File: src/rtl/ula_muldiv.sv
// Iterative multiply/divide unit with HI/LO registers for the MIPS datapath.
// Shift-add multiply and restoring divide, one step per cycle, sign fix-up in a final state.
module ula_muldiv #(
  parameter int WIDTH = 32
) (
  input  logic             clk,
  input  logic             rst_n,
  input  logic             en,
  input  logic [3:0]       ALUOp,
  input  logic [5:0]       func,
  input  logic [WIDTH-1:0] a,
  input  logic [WIDTH-1:0] b,
  output logic             busy,
  output logic             stall,
  output logic [WIDTH-1:0] mf_data,
  output logic [WIDTH-1:0] hi,
  output logic [WIDTH-1:0] lo,
  output logic             div_zero
);

  localparam logic [5:0] F_MFHI  = 6'b010000;
  localparam logic [5:0] F_MTHI  = 6'b010001;
  localparam logic [5:0] F_MFLO  = 6'b010010;
  localparam logic [5:0] F_MTLO  = 6'b010011;
  localparam logic [5:0] F_MULT  = 6'b011000;
  localparam logic [5:0] F_MULTU = 6'b011001;
  localparam logic [5:0] F_DIV   = 6'b011010;
  localparam logic [5:0] F_DIVU  = 6'b011011;
  localparam logic [WIDTH-1:0] CNT_INIT = (WIDTH)'(WIDTH - 1);

  typedef enum logic [1:0] {S_IDLE, S_CALC, S_SIGN} state_t;

  state_t           state_reg, state_next;
  logic [WIDTH-1:0] hi_reg, lo_reg;
  logic             dz_reg;
  logic [WIDTH-1:0] acc_reg, q_reg, m_reg, count_reg;
  logic             is_div_reg, neg_q_reg, neg_r_reg;

  logic rtype, is_mult, is_div, md_op, hl_op, accept, sgn, b_zero;
  logic [WIDTH-1:0] abs_a, abs_b;

  assign rtype   = en && (ALUOp == 4'b1111);
  assign is_mult = rtype && (func == F_MULT || func == F_MULTU);
  assign is_div  = rtype && (func == F_DIV || func == F_DIVU);
  assign md_op   = is_mult || is_div;
  assign hl_op   = rtype && (func == F_MFHI || func == F_MTHI || func == F_MFLO || func == F_MTLO);
  assign busy    = (state_reg != S_IDLE);
  assign stall   = busy && (md_op || hl_op);
  assign accept  = md_op && !busy;
  // MULT and DIV are the signed forms: funct bit 0 clear
  assign sgn     = !func[0];
  assign b_zero  = (b == '0);
  assign abs_a   = (sgn && a[WIDTH-1]) ? -a : a;
  assign abs_b   = (sgn && b[WIDTH-1]) ? -b : b;

  assign hi       = hi_reg;
  assign lo       = lo_reg;
  assign div_zero = dz_reg;
  assign mf_data  = (rtype && func == F_MFHI) ? hi_reg :
                    (rtype && func == F_MFLO) ? lo_reg : '0;

  // One iteration step: acc holds product-high / partial remainder, q holds multiplier / quotient
  logic [WIDTH:0]     mul_sum, div_shift, div_diff;
  logic [WIDTH-1:0]   acc_step, q_step;
  logic [2*WIDTH-1:0] prod, prod_fix;
  logic [WIDTH-1:0]   hi_fin, lo_fin;

  always_comb begin
    mul_sum   = {1'b0, acc_reg} + (q_reg[0] ? {1'b0, m_reg} : '0);
    div_shift = {acc_reg, q_reg[WIDTH-1]};
    div_diff  = div_shift - {1'b0, m_reg};
    acc_step  = mul_sum[WIDTH:1];
    q_step    = {mul_sum[0], q_reg[WIDTH-1:1]};
    if (is_div_reg) begin
      if (!div_diff[WIDTH]) begin
        acc_step = div_diff[WIDTH-1:0];
        q_step   = {q_reg[WIDTH-2:0], 1'b1};
      end else begin
        acc_step = div_shift[WIDTH-1:0];
        q_step   = {q_reg[WIDTH-2:0], 1'b0};
      end
    end
    prod     = {acc_reg, q_reg};
    prod_fix = neg_q_reg ? -prod : prod;
    hi_fin   = prod_fix[2*WIDTH-1:WIDTH];
    lo_fin   = prod_fix[WIDTH-1:0];
    if (is_div_reg) begin
      hi_fin = neg_r_reg ? -acc_reg : acc_reg;
      lo_fin = neg_q_reg ? -q_reg : q_reg;
    end
  end

  always_ff @(posedge clk or negedge rst_n) begin
    if (!rst_n) state_reg <= S_IDLE;
    else        state_reg <= state_next;
  end

  always_comb begin
    state_next = state_reg;
    case (state_reg)
      S_IDLE: if (accept && !(is_div && b_zero)) state_next = S_CALC;
      S_CALC: if (count_reg == '0) state_next = S_SIGN;
      S_SIGN: state_next = S_IDLE;
      default: state_next = S_IDLE;
    endcase
  end

  always_ff @(posedge clk or negedge rst_n) begin
    if (!rst_n) begin
      hi_reg     <= '0;
      lo_reg     <= '0;
      dz_reg     <= 1'b0;
      acc_reg    <= '0;
      q_reg      <= '0;
      m_reg      <= '0;
      count_reg  <= '0;
      is_div_reg <= 1'b0;
      neg_q_reg  <= 1'b0;
      neg_r_reg  <= 1'b0;
    end else begin
      case (state_reg)
        S_IDLE: begin
          if (accept) begin
            dz_reg     <= 1'b0;
            is_div_reg <= is_div;
            neg_q_reg  <= sgn && (a[WIDTH-1] ^ b[WIDTH-1]);
            neg_r_reg  <= sgn && a[WIDTH-1];
            count_reg  <= CNT_INIT;
            acc_reg    <= '0;
            if (is_div && b_zero) begin
              lo_reg <= '1;
              hi_reg <= a;
              dz_reg <= 1'b1;
            end else if (is_div) begin
              q_reg <= abs_a;
              m_reg <= abs_b;
            end else begin
              q_reg <= abs_b;
              m_reg <= abs_a;
            end
          end else if (rtype && func == F_MTHI) begin
            hi_reg <= a;
          end else if (rtype && func == F_MTLO) begin
            lo_reg <= a;
          end
        end
        S_CALC: begin
          acc_reg <= acc_step;
          q_reg   <= q_step;
          if (count_reg != '0) count_reg <= count_reg - 1'b1;
        end
        S_SIGN: begin
          hi_reg <= hi_fin;
          lo_reg <= lo_fin;
        end
        default: ;
      endcase
    end
  end

endmodule

File: config.mk
export PLATFORM = asap7
export DESIGN_NAME = ula_muldiv
export DESIGN_NICKNAME = d
export VERILOG_FILES = /design/src/rtl/ula_muldiv.sv
export SDC_FILE = /design/constraint.sdc
export NUM_CORES = 1
export LEC_CHECK = 0
export BUFFER_PORTS_ARGS = -buffer_cell BUFx2_ASAP7_75t_R
export CORE_MARGIN = 1.2
export CORE_UTILIZATION = 45
export CORNER = TC
export CTS_CLUSTER_DIAMETER = 5
export DETAILED_ROUTE_END_ITERATION = 6
export PLACE_DENSITY = 0.76
export SYNTH_ARGS = -nofsm -noshare
export SYNTH_HDL_FRONTEND = slang
export SYNTH_SLANG_ARGS = --single-unit
File: constraint.sdc
# times in ps, capacitances in fF
create_clock -name clk -period 780 [get_ports clk]
set_input_delay 39 -clock clk [delete_from_list [all_inputs] [get_ports clk]]
set_output_delay 39 -clock clk [all_outputs]
set_load 2 [all_outputs]
# --- Word-level counts from Yosys, hierarchy flattened ---
# Cells that the tools add are included.
# Widths: inputs -> output; s select.
totals:
  wordCells: 118
  inputBits: 77
  reg_bits: 198
classes:
  add_sub_neg: 8
  eq_ne: 20
  bitwise: 2
  n_mux: 37
  n_reduce_logical: 40
ops:
  columns: ["operator", "count"]
  rows:
  - ["$mux 32", 26]
  - ["$pmux 32 s2", 5]
  - ["$neg 32->32", 4]
  - ["$logic_not 32->1", 2]
  - ["$mux 64", 1]
  - ["$neg 64->64", 1]
  - ["$eq 6x5->1 const B", 8]
  - ["$add 32x32->33", 1]
  - ["$sub 33x32->33", 1]
  - ["$reduce_bool 32->1", 1]
  - ["$sub 32x1->32 const B", 1]
  - ["$logic_and 1x1->1", 15]
  - ["$ne 3x3->1 const B", 4]
  - ["$reduce_and 3->1", 4]
  - ["$ne 2x2->1 const B", 5]
  - ["$logic_or 1x1->1", 7]
  - ["$reduce_and 2->1", 3]
  - ["$reduce_bool 2->1", 3]
  - ["$eq 4x4->1 const B", 1]
  - ["$mux 2", 2]
  - ["$pmux 2 s2", 1]
  - ["$reduce_and 4->1", 1]
  - ["$logic_not 1->1", 3]
  - ["$eq 2x1->1 const B", 1]
  - ["5 further kinds", 6]

# --- Logic depth before layout (Yosys ltp) ---
# Gate-level depths: netlist (run 1).
logic_depth:
  depth_word: 8
  mapped_depth: 20
  depth_no_buf: 13

# --- Worst setup path before layout (run 1) ---
# No wires, ideal clock.
synth_path:
  path_type: "reg2reg"
  start: "register q_reg[0]"
  end: "register acc_reg[29]"
  stages_incl_launch_ff: 21
  arrival_ps: 669.2
  t_required_ps: 772.2
  n_path_buf: 8
  setup_ps: 7.8
  synth_period_minus_slack_ps: 677.0
  setup_slack_ps: 103.0
  cell_sequence: "DFFASRHQNx1 BUFx2 BUFx2 BUFx2 BUFx3 BUFx3 BUFx2 BUFx2 BUFx2 OR2x2 FAx1 INVx1 OR4x1 OA21x2 AOI21x1 OA211x2 AO21x1 AO221x1 XNOR2x2 AO32x1 AO31x2"
synth_via:
  elab_chain_cells: 4
synth_rtl:
  columns: ["item", "line", "text"]
  rows:
  - ["start: declaration", "36", "logic [WIDTH-1:0] acc_reg, q_reg, m_reg, count_reg;"]
  - ["start signal: assignment", "135", "q_reg <= abs_a;"]
  - ["start signal: assignment", "138", "q_reg <= abs_b;"]
  - ["start signal: assignment", "149", "q_reg <= q_step;"]
  - ["$mux 32", "69", "mul_sum = {1'b0, acc_reg} + (q_reg[0] ? {1'b0, m_reg} : '0);"]
  - ["$add 32x32->33", "69", null]
  - ["$mux 32", "74", "if (is_div_reg) begin"]
  - ["$pmux 32 s2", "121", "case (state_reg)"]
  - ["end signal: assignment", "148", "acc_reg <= acc_step;"]
  - ["end: declaration", "36", null]
# No other way between the ends.
# A chain may end at the register's enable or synchronous reset.

# --- Worst setup path in the final report (run 1) ---
layout_path:
  start: "register q_reg[31]"
  end: "register acc_reg[8]"
layout_via:
  elab_chain_cells: 4
layout_rtl:
  columns: ["item", "line", "text"]
  rows:
  - ["$sub 33x32->33", "71", "div_diff = div_shift - {1'b0, m_reg};"]
  - ["$mux 32", "75", "if (!div_diff[WIDTH]) begin"]
  - ["$mux 32", "74", null]
  - ["$pmux 32 s2", "121", null]
# No other way between the ends.

==> results of run 1 <==
worst max-delay path: stages, from the launching register on:
cell and delay (ps):
DFFASRHQNx1 82, AND2x2 36, FAx1 35, OR2x2 32, AO221x1 35, AND4x1 43, OA21x2 28, AO211x2 31
AND4x1 38, OR3x1 104, BUFx3 59, AND3x1 33, XNOR2x2 36, AO222x2 41
cells by family (layout without fill, tap and decap cells):
kind of cell / Yosys count / count (layout) / synth area share [%]
AOI/OAI and AO/OA: 810 / 810 / 29.8
adders and majority gates: 36 / 36 / 1.58
DFF: 198 / 198 / 24.3
other: 1 / 198 / 0.0142
xor gates and xnor gates: 259 / 259 / 13.5
and+or+nand+nor: 791 / 791 / 23.4
buffers and inverters: 383 / 426 / 7.37
routing by layer:
metal  track usage, %  vias to the layer above  routed length (µm)
M1                  -                     9029                   -
M2               28.8                    14400                2860
M5               3.27                        2                 320
M4               3.67                      239                1270
M7                  0                        -                   0
M3               23.6                     2296                4110
M6                  0                        0                   2
cell type report:
class / count / area share [%]
Multi-Input combinational cell: 1896 / 63.0
Inverter: 183 / 2.40
Clock buffer: 17 / 1.59
Tap cell: 241 / 2.10
Tie cell: 198 / 2.59
Sequential cell: 198 / 22.4
Timing Repair Buffer: 211 / 4.77
Clock inverter: 15 / 1.14
path summary, 6_finish.rpt:
kind                                            from                         to  slack, ps  depth (start not counted)
max                            q_reg[31]$_DFFE_PN0P_     acc_reg[8]$_DFFE_PN0P_        127                         13
min                                            rst_n  count_reg[17]$_DFFE_PN0P_        0.7                          3
max reg2reg                    q_reg[31]$_DFFE_PN0P_     acc_reg[8]$_DFFE_PN0P_        127                         13
min reg2reg                count_reg[31]$_DFFE_PN0P_  count_reg[31]$_DFFE_PN0P_         55                          1
max in group asynchronous                      rst_n      m_reg[28]$_DFFE_PN0P_        552                          4
min in group clk                               a[24]         hi[24]$_DFFE_PN0P_          6                          4
what timing repair did:
action | 4_1_cts | 5_1_grt
endpoints found under the hold margin | 100 | 0
hold buffers | 12 | 0
resized for setup | 0 | 0
placed cells by master, fill, tap and decap left out, types with 9 or more instances in the layout:
cell type	n
OR5x1	10
AND3x1	109
TIEHIx1	198
INVx1	182
OR4x1	27
BUFx3	22
AO22x1	19
AND5x1	17
NAND2x1	162
AO32x1	30
AND2x2	158
XOR2x2	41
OR2x2	58
OAI22x1	45
AO31x2	9
AND4x1	63
AO222x2	17
OAI21x1	39
OA211x2	133
AOI21x1	95
NOR2x1	75
AO221x1	14
MAJx2	34
OR3x1	98
AO21x1	233
BUFx2	186
BUFx16f	16
DFFASRHQNx1	198
XNOR2x2	218
OA21x2	145
per-stage QoR:
stage	setup WS (ps)	cell area (µm²)	total power, W
floorplan	103	317	0.000269
global placement	155	324	0.000294
detailed placement	150	324	0.000294
CTS	141	334	0.000614
global route	113	334	0.000628
finish	127	334	0.000616
report_power, final:
part            total, W  switching, W  internal, W  leakage, nW
clock           0.000325      0.000160     0.000165         11.5
sequential      0.000223  0.0000000429     0.000222         36.2
combinational  0.0000686     0.0000407    0.0000276          297
total           0.000616      0.000201     0.000415          345
==> flow_summary.toml, run 1 <==
[timing]
rsz0062_at_grt = "false"
min_period_ps = 653
hold_ws_ps = 0.697
clock.fmax_mhz = 1530
fin_crit_sh_pct = 83.8
hold_viol_final = 0
drv_slew = 0
worst_pin_slew_ps = 296
relSlewSlack_pct = 7.61
setup_viol = 0
fin_setup_tns_ps = 0
skew_ps = 9.85

[clock_tree]
cts_made_buffers = 17
cts-htree-levels = 4
tritoncts = "done"
clk_pin_slew_worst_paths_ps = 17
cts_sinks = 198
cts_setup_buffers = 0
cts_root_buf = "BUFx8"
clk_path_buf_depth = 2
clk_latency_ps = 87

[logic_synthesis]
synth_seq_cells = 198
seq_area_frac_synth_pct = 24.3
yosysTopAreaCellShare_pct = 24.3
ys_async_sr_fraction_pct = 100
synthDistinctLibCells = 42
synth.area.top_cells = "DFFASRHQNx1 24%, XNOR2x2 11%, AO21x1 6.6%"
synth_commonest_cells = "233 x AO21x1, 218 x XNOR2x2, 198 x DFFASRHQNx1, 189 x BUFx2, 183 x INVx1"
synth_largest_area_cell = "DFFASRHQNx1"
netlist_instances = 2478
synthMostInstantiatedCell = "AO21x1"
synthFlopType = "DFFASRHQNx1"
syn_avg_cell_area_um2 = 0.124
yosysWarnings = 1
synthesis.area_um2 = 308

[floorplanning]
die_h_um = 28.6
dieArea_um2 = 817
initial_utilization_pct = 45.5
io_pins = 176
rows = 96
core-area_um2 = 677
die_w_um = 28.6

[detailed_routing]
wl_um = 8560
vias_per_cell = 8.76
avgRoutedWirePerCell_um = 2.89
drt-initial-drc-count = 833
vias = 25900
firstDrtPassIters = 4
antenna_left = 0
drc = 0

[placed_design]
dp.cells = 2915
place_hpwl_um = 6490
gp_congestion = 0.624
port-buffer-count = 175

[cells_and_area]
diodes = 0
fin_util_pct = 49.4
final_cell_count_no_fill = 2959
area_delta_synth_final_pct = 8.43
n_fill_cell = 3310
multiInputGateArea_um2 = 211
drive_gt1_share_pct = 39.7
layout.nets = 2784
regArea_um2 = 75.1

[status]
status = "completed"

[pwr]
ir_drop_mv = 2.15
p_per_area_nw_per_um2 = 1840
p_leak_nw = 345

[critical_path]
critPathArrivalTime_ps = 728
crit_path_end_kind = "register"
critPathRequiredTime_ps = 855
critPathKind = "register to register"
worstPathMaxFanout = 25
startpoint_type = "register"

[grt]
grt_pass1_wl_um = 12600
track_usage_pct = 12.1
overflow = 0
grt_max_degree = 107
grt_pass1_vias = 21800

[job]
cap_viol_max_count = 0

[min_path]
hold_path_class = "primary input to asynchronous set/reset pin"
(Power assumes the default switching activity.)
==> inputs of run 2 (changes only) <==
Settings changed: PLACE_DENSITY 0.76 to 0.79.
Clock period 780 ps to 601 ps, I/O delays scaled along.
==> run 2 against run 1 <==
Power grew 31%. Hold slack gained 6.1 ps. Clock-buffer cell count is the same. Maximum frequency grew 19%. Critical endpoint is now acc_reg[10]$_DFFE_PN0P_. Sequential power grew 30%. Critical path depth grew 1. Routed wire length grew 1.0%.
==> flow_summary.toml, run 2 (synthesis gave the netlist of run 1 again) <==
[placed_design]
port-buffer-count = 175
gp_congestion = 0.634
dp.cells = 2954
place_ws_ps = 59.1
post_dp_cell_area_um2 = 328
place_hpwl_um = 6710

[critical_path]
crit_path_frequent_cell = "AND4x1"
crit_path_end_kind = "register"
crit_slowest_cell = "DFFASRHQNx1"
path_cells = "INVx1 -> AND2x2 -> FAx1 -> OR2x2 -> AO221x1 -> AND4x1 -> OA21x2 -> AO211x2 -> AND4x1 -> OR3x1 -> BUFx3 -> AND3x1 -> XNOR2x2 -> AO222x2"
critPathArrivalTime_ps = 626
startpoint_type = "register"
cpPeakStageDelay_ps = 71
rrSetupSlack_ps = 50
worstPathMaxFanout = 23
critPathKind = "register to register"
critPathRequiredTime_ps = 676

[pwr]
clkPwrFrac_pct = 53.0
netSwitchingPower_w = 0.000267
intPower_w = 0.000542
sw_frac_of_total_pct = 33.0
p_leak_nw = 355
combPwrFrac_pct = 11.4
ir_drop_mv = 2.40
p_per_area_nw_per_um2 = 2380
sequentialPowerShare_pct = 35.7

[timing]
fin_crit_sh_pct = 91.7
hold_viol_final = 0
hold_ws_ps = 6.81
setup_viol = 0
relSlewSlack_pct = 32.1
clock.fmax_mhz = 1810
final.setup.worst_slack_ps = 49.9
drv_slew = 0
min_period_ps = 551
skew_ps = 9.43
worst_pin_slew_ps = 217
rsz0062_at_grt = "false"
fin_setup_tns_ps = 0

[clock_tree]
cts_sinks = 198
cts_made_buffers = 17
tritoncts = "done"
ctsHoldBuffers = 34
cts_root_buf = "BUFx8"
clk_latency_ps = 87
clk_pin_slew_worst_paths_ps = 17
clk_path_buf_depth = 2
cts_setup_buffers = 0
cts-htree-levels = 4

[cells_and_area]
final_common_cell = "AO21x1"
diodes = 0
drive_gt1_share_pct = 41.1
fin_area_um2 = 340
mostFrequentLayoutCells = "232 x AO21x1, 218 x XNOR2x2, 207 x BUFx2"
layout.nets = 2845
area_delta_synth_final_pct = 10.2
final_cell_count_no_fill = 3020

[grt]
grt_pass1_vias = 22600
overflow = 0
grt_pass1_wl_um = 12900
track_usage_pct = 12.3
grt_max_degree = 84

[floorplanning]
die_h_um = 28.6
dieArea_um2 = 817
initial_utilization_pct = 45.5
rows = 96
die_w_um = 28.6
io_pins = 176
core-area_um2 = 677

[min_path]
hold_path_class = "primary input to register"

[status]
status = "completed"

[detailed_routing]
antenna_left = 0
vias = 26100
drt-initial-drc-count = 776
firstDrtPassIters = 4
wl_um = 8650
vias_per_cell = 8.65
drc = 0
avgRoutedWirePerCell_um = 2.86

[job]
cap_viol_max_count = 0
[run 2: per-stage QoR]
stage	utilization (%)	total power (W)
floorplan	-	0.000350
global placement	48.4	0.000382
detailed placement	48.4	0.000382
CTS	50.2	0.000808
global route	50.2	0.000825
finish	50.2	0.000809
[run 2: metal layers]
metal | vias to the layer above | wire [µm] | GRT usage [%]
M3 | 2454 | 4200 | 24.8
M2 | 14300 | 2690 | 27.5
M6 | 0 | 15 | 0.201
M5 | 2 | 235 | 2.74
M4 | 227 | 1510 | 5.06
M1 | 9151 | - | -
M7 | - | 0 | 0
[run 2: path summary, 6_finish.rpt]
kind	start	endpoint	cells after the start
worst min-delay path	b[27]	q_reg[27]$_DFFE_PN0P_	4
max in group asynchronous	rst_n	acc_reg[25]$_DFFE_PN0P_	4
min in group asynchronous	rst_n	q_reg[18]$_DFFE_PN0P_	4
worst max-delay path	m_reg[0]$_DFFE_PN0P_	acc_reg[10]$_DFFE_PN0P_	14
worst min register to register	count_reg[31]$_DFFE_PN0P_	count_reg[31]$_DFFE_PN0P_	1
worst max register to register	m_reg[0]$_DFFE_PN0P_	acc_reg[10]$_DFFE_PN0P_	14
[run 2: final cells by class]
type / instances / area [µm²]
Clock buffer: 17 / 5.31
Clock inverter: 15 / 3.95
Fill cell: 3201 / 338
Inverter: 183 / 8.02
Multi-Input combinational cell: 1896 / 211
Sequential cell: 198 / 75.1
Tap cell: 241 / 7.03
Tie cell: 198 / 8.66
Timing Repair Buffer: 272 / 21.2
[run 2: power by group through the flow]
stage	Sequential (W)	Clock (W)	Combinational (W)
after floorplan	0.000296	0	0.0000536
after global routing	0.000288	0.000441	0.0000960
after detailed placement	0.000296	0	0.0000863
after CTS	0.000289	0.000429	0.0000905
final	0.000289	0.000429	0.0000921
after global placement	0.000296	0	0.0000856
[run 2: critical path, delay by kind of cell (launching register included)]
family,cells,cell delay (ps)
buf+inv,2,62
flops,1,71
xor+xnor,1,36
compound gates,4,132
simple gates,6,198
fa+ha+maj,1,33
==> inputs of run 3 (changes only) <==
Settings changed: CORE_UTILIZATION 45 to 56, PLACE_DENSITY 0.79 to 0.92.
==> run 3 against run 2 <==
The run now ends with hold timing unresolved. Global-route usage is 2.4 points higher. Final cell count fell by 3.2%. Flip-flop and latch count did not move. Non-clock buffer count is 28 lower. Register-to-register slack got worse by 7 ps. Sequential share of layout area grew 0.28 points. Power decreased by 0.77%. Routed wire length down 1.6%. Maximum frequency is 1.3% lower. Critical path depth down 1. Utilization rose by 12 points. Largest power group unchanged. Highest routed layer unchanged.
==> flow_summary.toml, run 3 (synthesis gave the netlist of run 1 again) <==
[detailed_routing]
avgRoutedWirePerCell_um = 2.91
antenna_left = 0
vias_per_cell = 9.06
drc = 0
wl_um = 8510
vias = 26500
firstDrtPassIters = 5
drt-initial-drc-count = 935

[timing]
setup_viol = 0
rsz0062_at_grt = "false"
hold_viol_final = 5
hold_ws_ps = -2.66
relSlewSlack_pct = 16.6
worst_pin_slew_ps = 267
skew_ps = 10.2
fin_crit_sh_pct = 92.9
min_period_ps = 558
fin_setup_tns_ps = 0
clock.fmax_mhz = 1790
drv_slew = 0

[clock_tree]
cts_made_buffers = 17
cts_root_buf = "BUFx8"
cts-htree-levels = 4
clk_pin_slew_worst_paths_ps = 18
clk_latency_ps = 86
cts_sinks = 198
clk_path_buf_depth = 2
tritoncts = "done"

[placed_design]
place_hpwl_um = 6490
port-buffer-count = 175
post_dp_cell_area_um2 = 325
gp_congestion = 0.634

[pwr]
p_per_area_nw_per_um2 = 2390
sequentialPowerShare_pct = 35.9
ir_drop_mv = 1.82
intPower_w = 0.000540
combPwrFrac_pct = 11.1
sw_frac_of_total_pct = 32.7
p_leak_nw = 352
clkPwrFrac_pct = 53.0
netSwitchingPower_w = 0.000262

[grt]
grt_max_degree = 132
overflow = 0
grt_pass1_vias = 23000
grt_pass1_wl_um = 12700
track_usage_pct = 14.7

[floorplanning]
core-area_um2 = 543
die_h_um = 25.9
dieArea_um2 = 669
io_pins = 176
rows = 86
die_w_um = 25.9
initial_utilization_pct = 56.8

[critical_path]
path_cells = "AND2x2 -> FAx1 -> OR2x2 -> AO221x1 -> AND4x1 -> OA21x2 -> AO211x2 -> AND4x1 -> OR3x1 -> BUFx6f -> AND3x1 -> XNOR2x2 -> AO222x2"
startpoint_type = "register"
crit_slowest_cell = "DFFASRHQNx1"
critPathArrivalTime_ps = 633
worstPathMaxFanout = 37
critPathKind = "register to register"
r2r_start = "q_reg[31]$_DFFE_PN0P_"
cp-startpoint = "q_reg[31]$_DFFE_PN0P_"
crit_path_frequent_cell = "AND4x1"
critPathRequiredTime_ps = 676
crit_path_end_kind = "register"
cpPeakStageDelay_ps = 84

[cells_and_area]
area_delta_synth_final_pct = 8.84
final_common_cell = "AO21x1"
diodes = 0
mostFrequentLayoutCells = "232 x AO21x1, 218 x XNOR2x2, 198 x DFFASRHQNx1, 198 x TIEHIx1, 190 x BUFx2"
fin_area_um2 = 336
drive_gt1_share_pct = 40.5
layout.nets = 2817

[status]
violations = "hold timing"
status = "finished, violations left"

[min_path]
hold_path_class = "primary input to asynchronous set/reset pin"

[job]
cap_viol_max_count = 0
run 3: cell types whose count changed in the layout (fill, tap and decap cells not counted), sizes merged:
cell     change
BUF         -28
INV          +1
CKINVDC      -1
run 3: what timing repair did:
| action | CTS | global route |
|---|---|---|
| setup buffers | 0 | 0 |
| hold endpoints to repair | 80 | 0 |
| hold buffers | 17 | 0 |
run 3: metal layers:
| layer | wire, µm | up-vias | global-route usage [%] | part of all wire (%) |
|---|---|---|---|---|
| M7 | 0 | - | 0 | 0 |
| M6 | 10 | 0 | 0 | 0.12 |
| M5 | 331 | 12 | 3.96 | 3.9 |
| M4 | 1710 | 342 | 6.12 | 20 |
| M3 | 4100 | 3126 | 29.4 | 48 |
| M2 | 2350 | 13900 | 32.7 | 28 |
| M1 | - | 9095 | - | - |
run 3: worst max-delay path: cells and delay by family, from the launching register on:
family	cells	cell delay [ps]
AO/OA/AOI/OAI	4	134
flip-flops	1	84
adder cells (fa/ha/maj)	1	35
AND/OR/NAND/NOR	6	211
XOR/XNOR	1	35
buffers and inverters	1	34
run 3: power by group through the flow:
stage	sequential (W)	clock (W)	combinational, W
2_1_floorplan	0.000296	0	0.0000536
3_3_place_gp	0.000296	0	0.0000831
3_5_place_dp	0.000296	0	0.0000840
4_1_cts	0.000289	0.000422	0.0000864
5_1_grt	0.000288	0.000434	0.0000918
6_report	0.000288	0.000426	0.0000889
run 3: final timing paths:
check | endpoint | slack (ps) | cells after the start
hold reg to reg | count_reg[31]$_DFFE_PN0P_ | 57 | 1
setup reg to reg | acc_reg[12]$_DFFE_PN0P_ | 43 | 13
min in group clk | hi[8]$_DFFE_PN0P_ | 1 | 4
setup / recovery | acc_reg[12]$_DFFE_PN0P_ | 43 | 13
max in group asynchronous | m_reg[29]$_DFFE_PN0P_ | 501 | 4
hold / removal | count_reg[0]$_DFFE_PN0P_ | -3 | 4
run 3: area by class of cell:
| class | instances | area, µm² |
|---|---|---|
| multi-input combinational | 1896 | 211 |
| fill | 2346 | 207 |
| sequential | 198 | 75.1 |
| timing repair buffer | 244 | 19.2 |
| tie | 198 | 8.66 |
| inverter | 183 | 8.02 |
| clock buffer | 17 | 5.31 |
| tap | 172 | 5.02 |
| clock inverter | 15 | 3.86 |
run 3: metrics by stage:
stage,util [%],power (W),hold WS (ps),instances,worst slack [ps]
finish,61.8,0.000803,-2.66,2923,42.7
global route,61.8,0.000814,0.745,2923,30.0
CTS,61.8,0.000798,0.0391,2923,60.7
detailed placement,59.9,0.000380,56.4,2874,64.9
global placement,59.9,0.000379,56.0,2874,72.9
floorplan,-,0.000350,8.89,2675,3.67
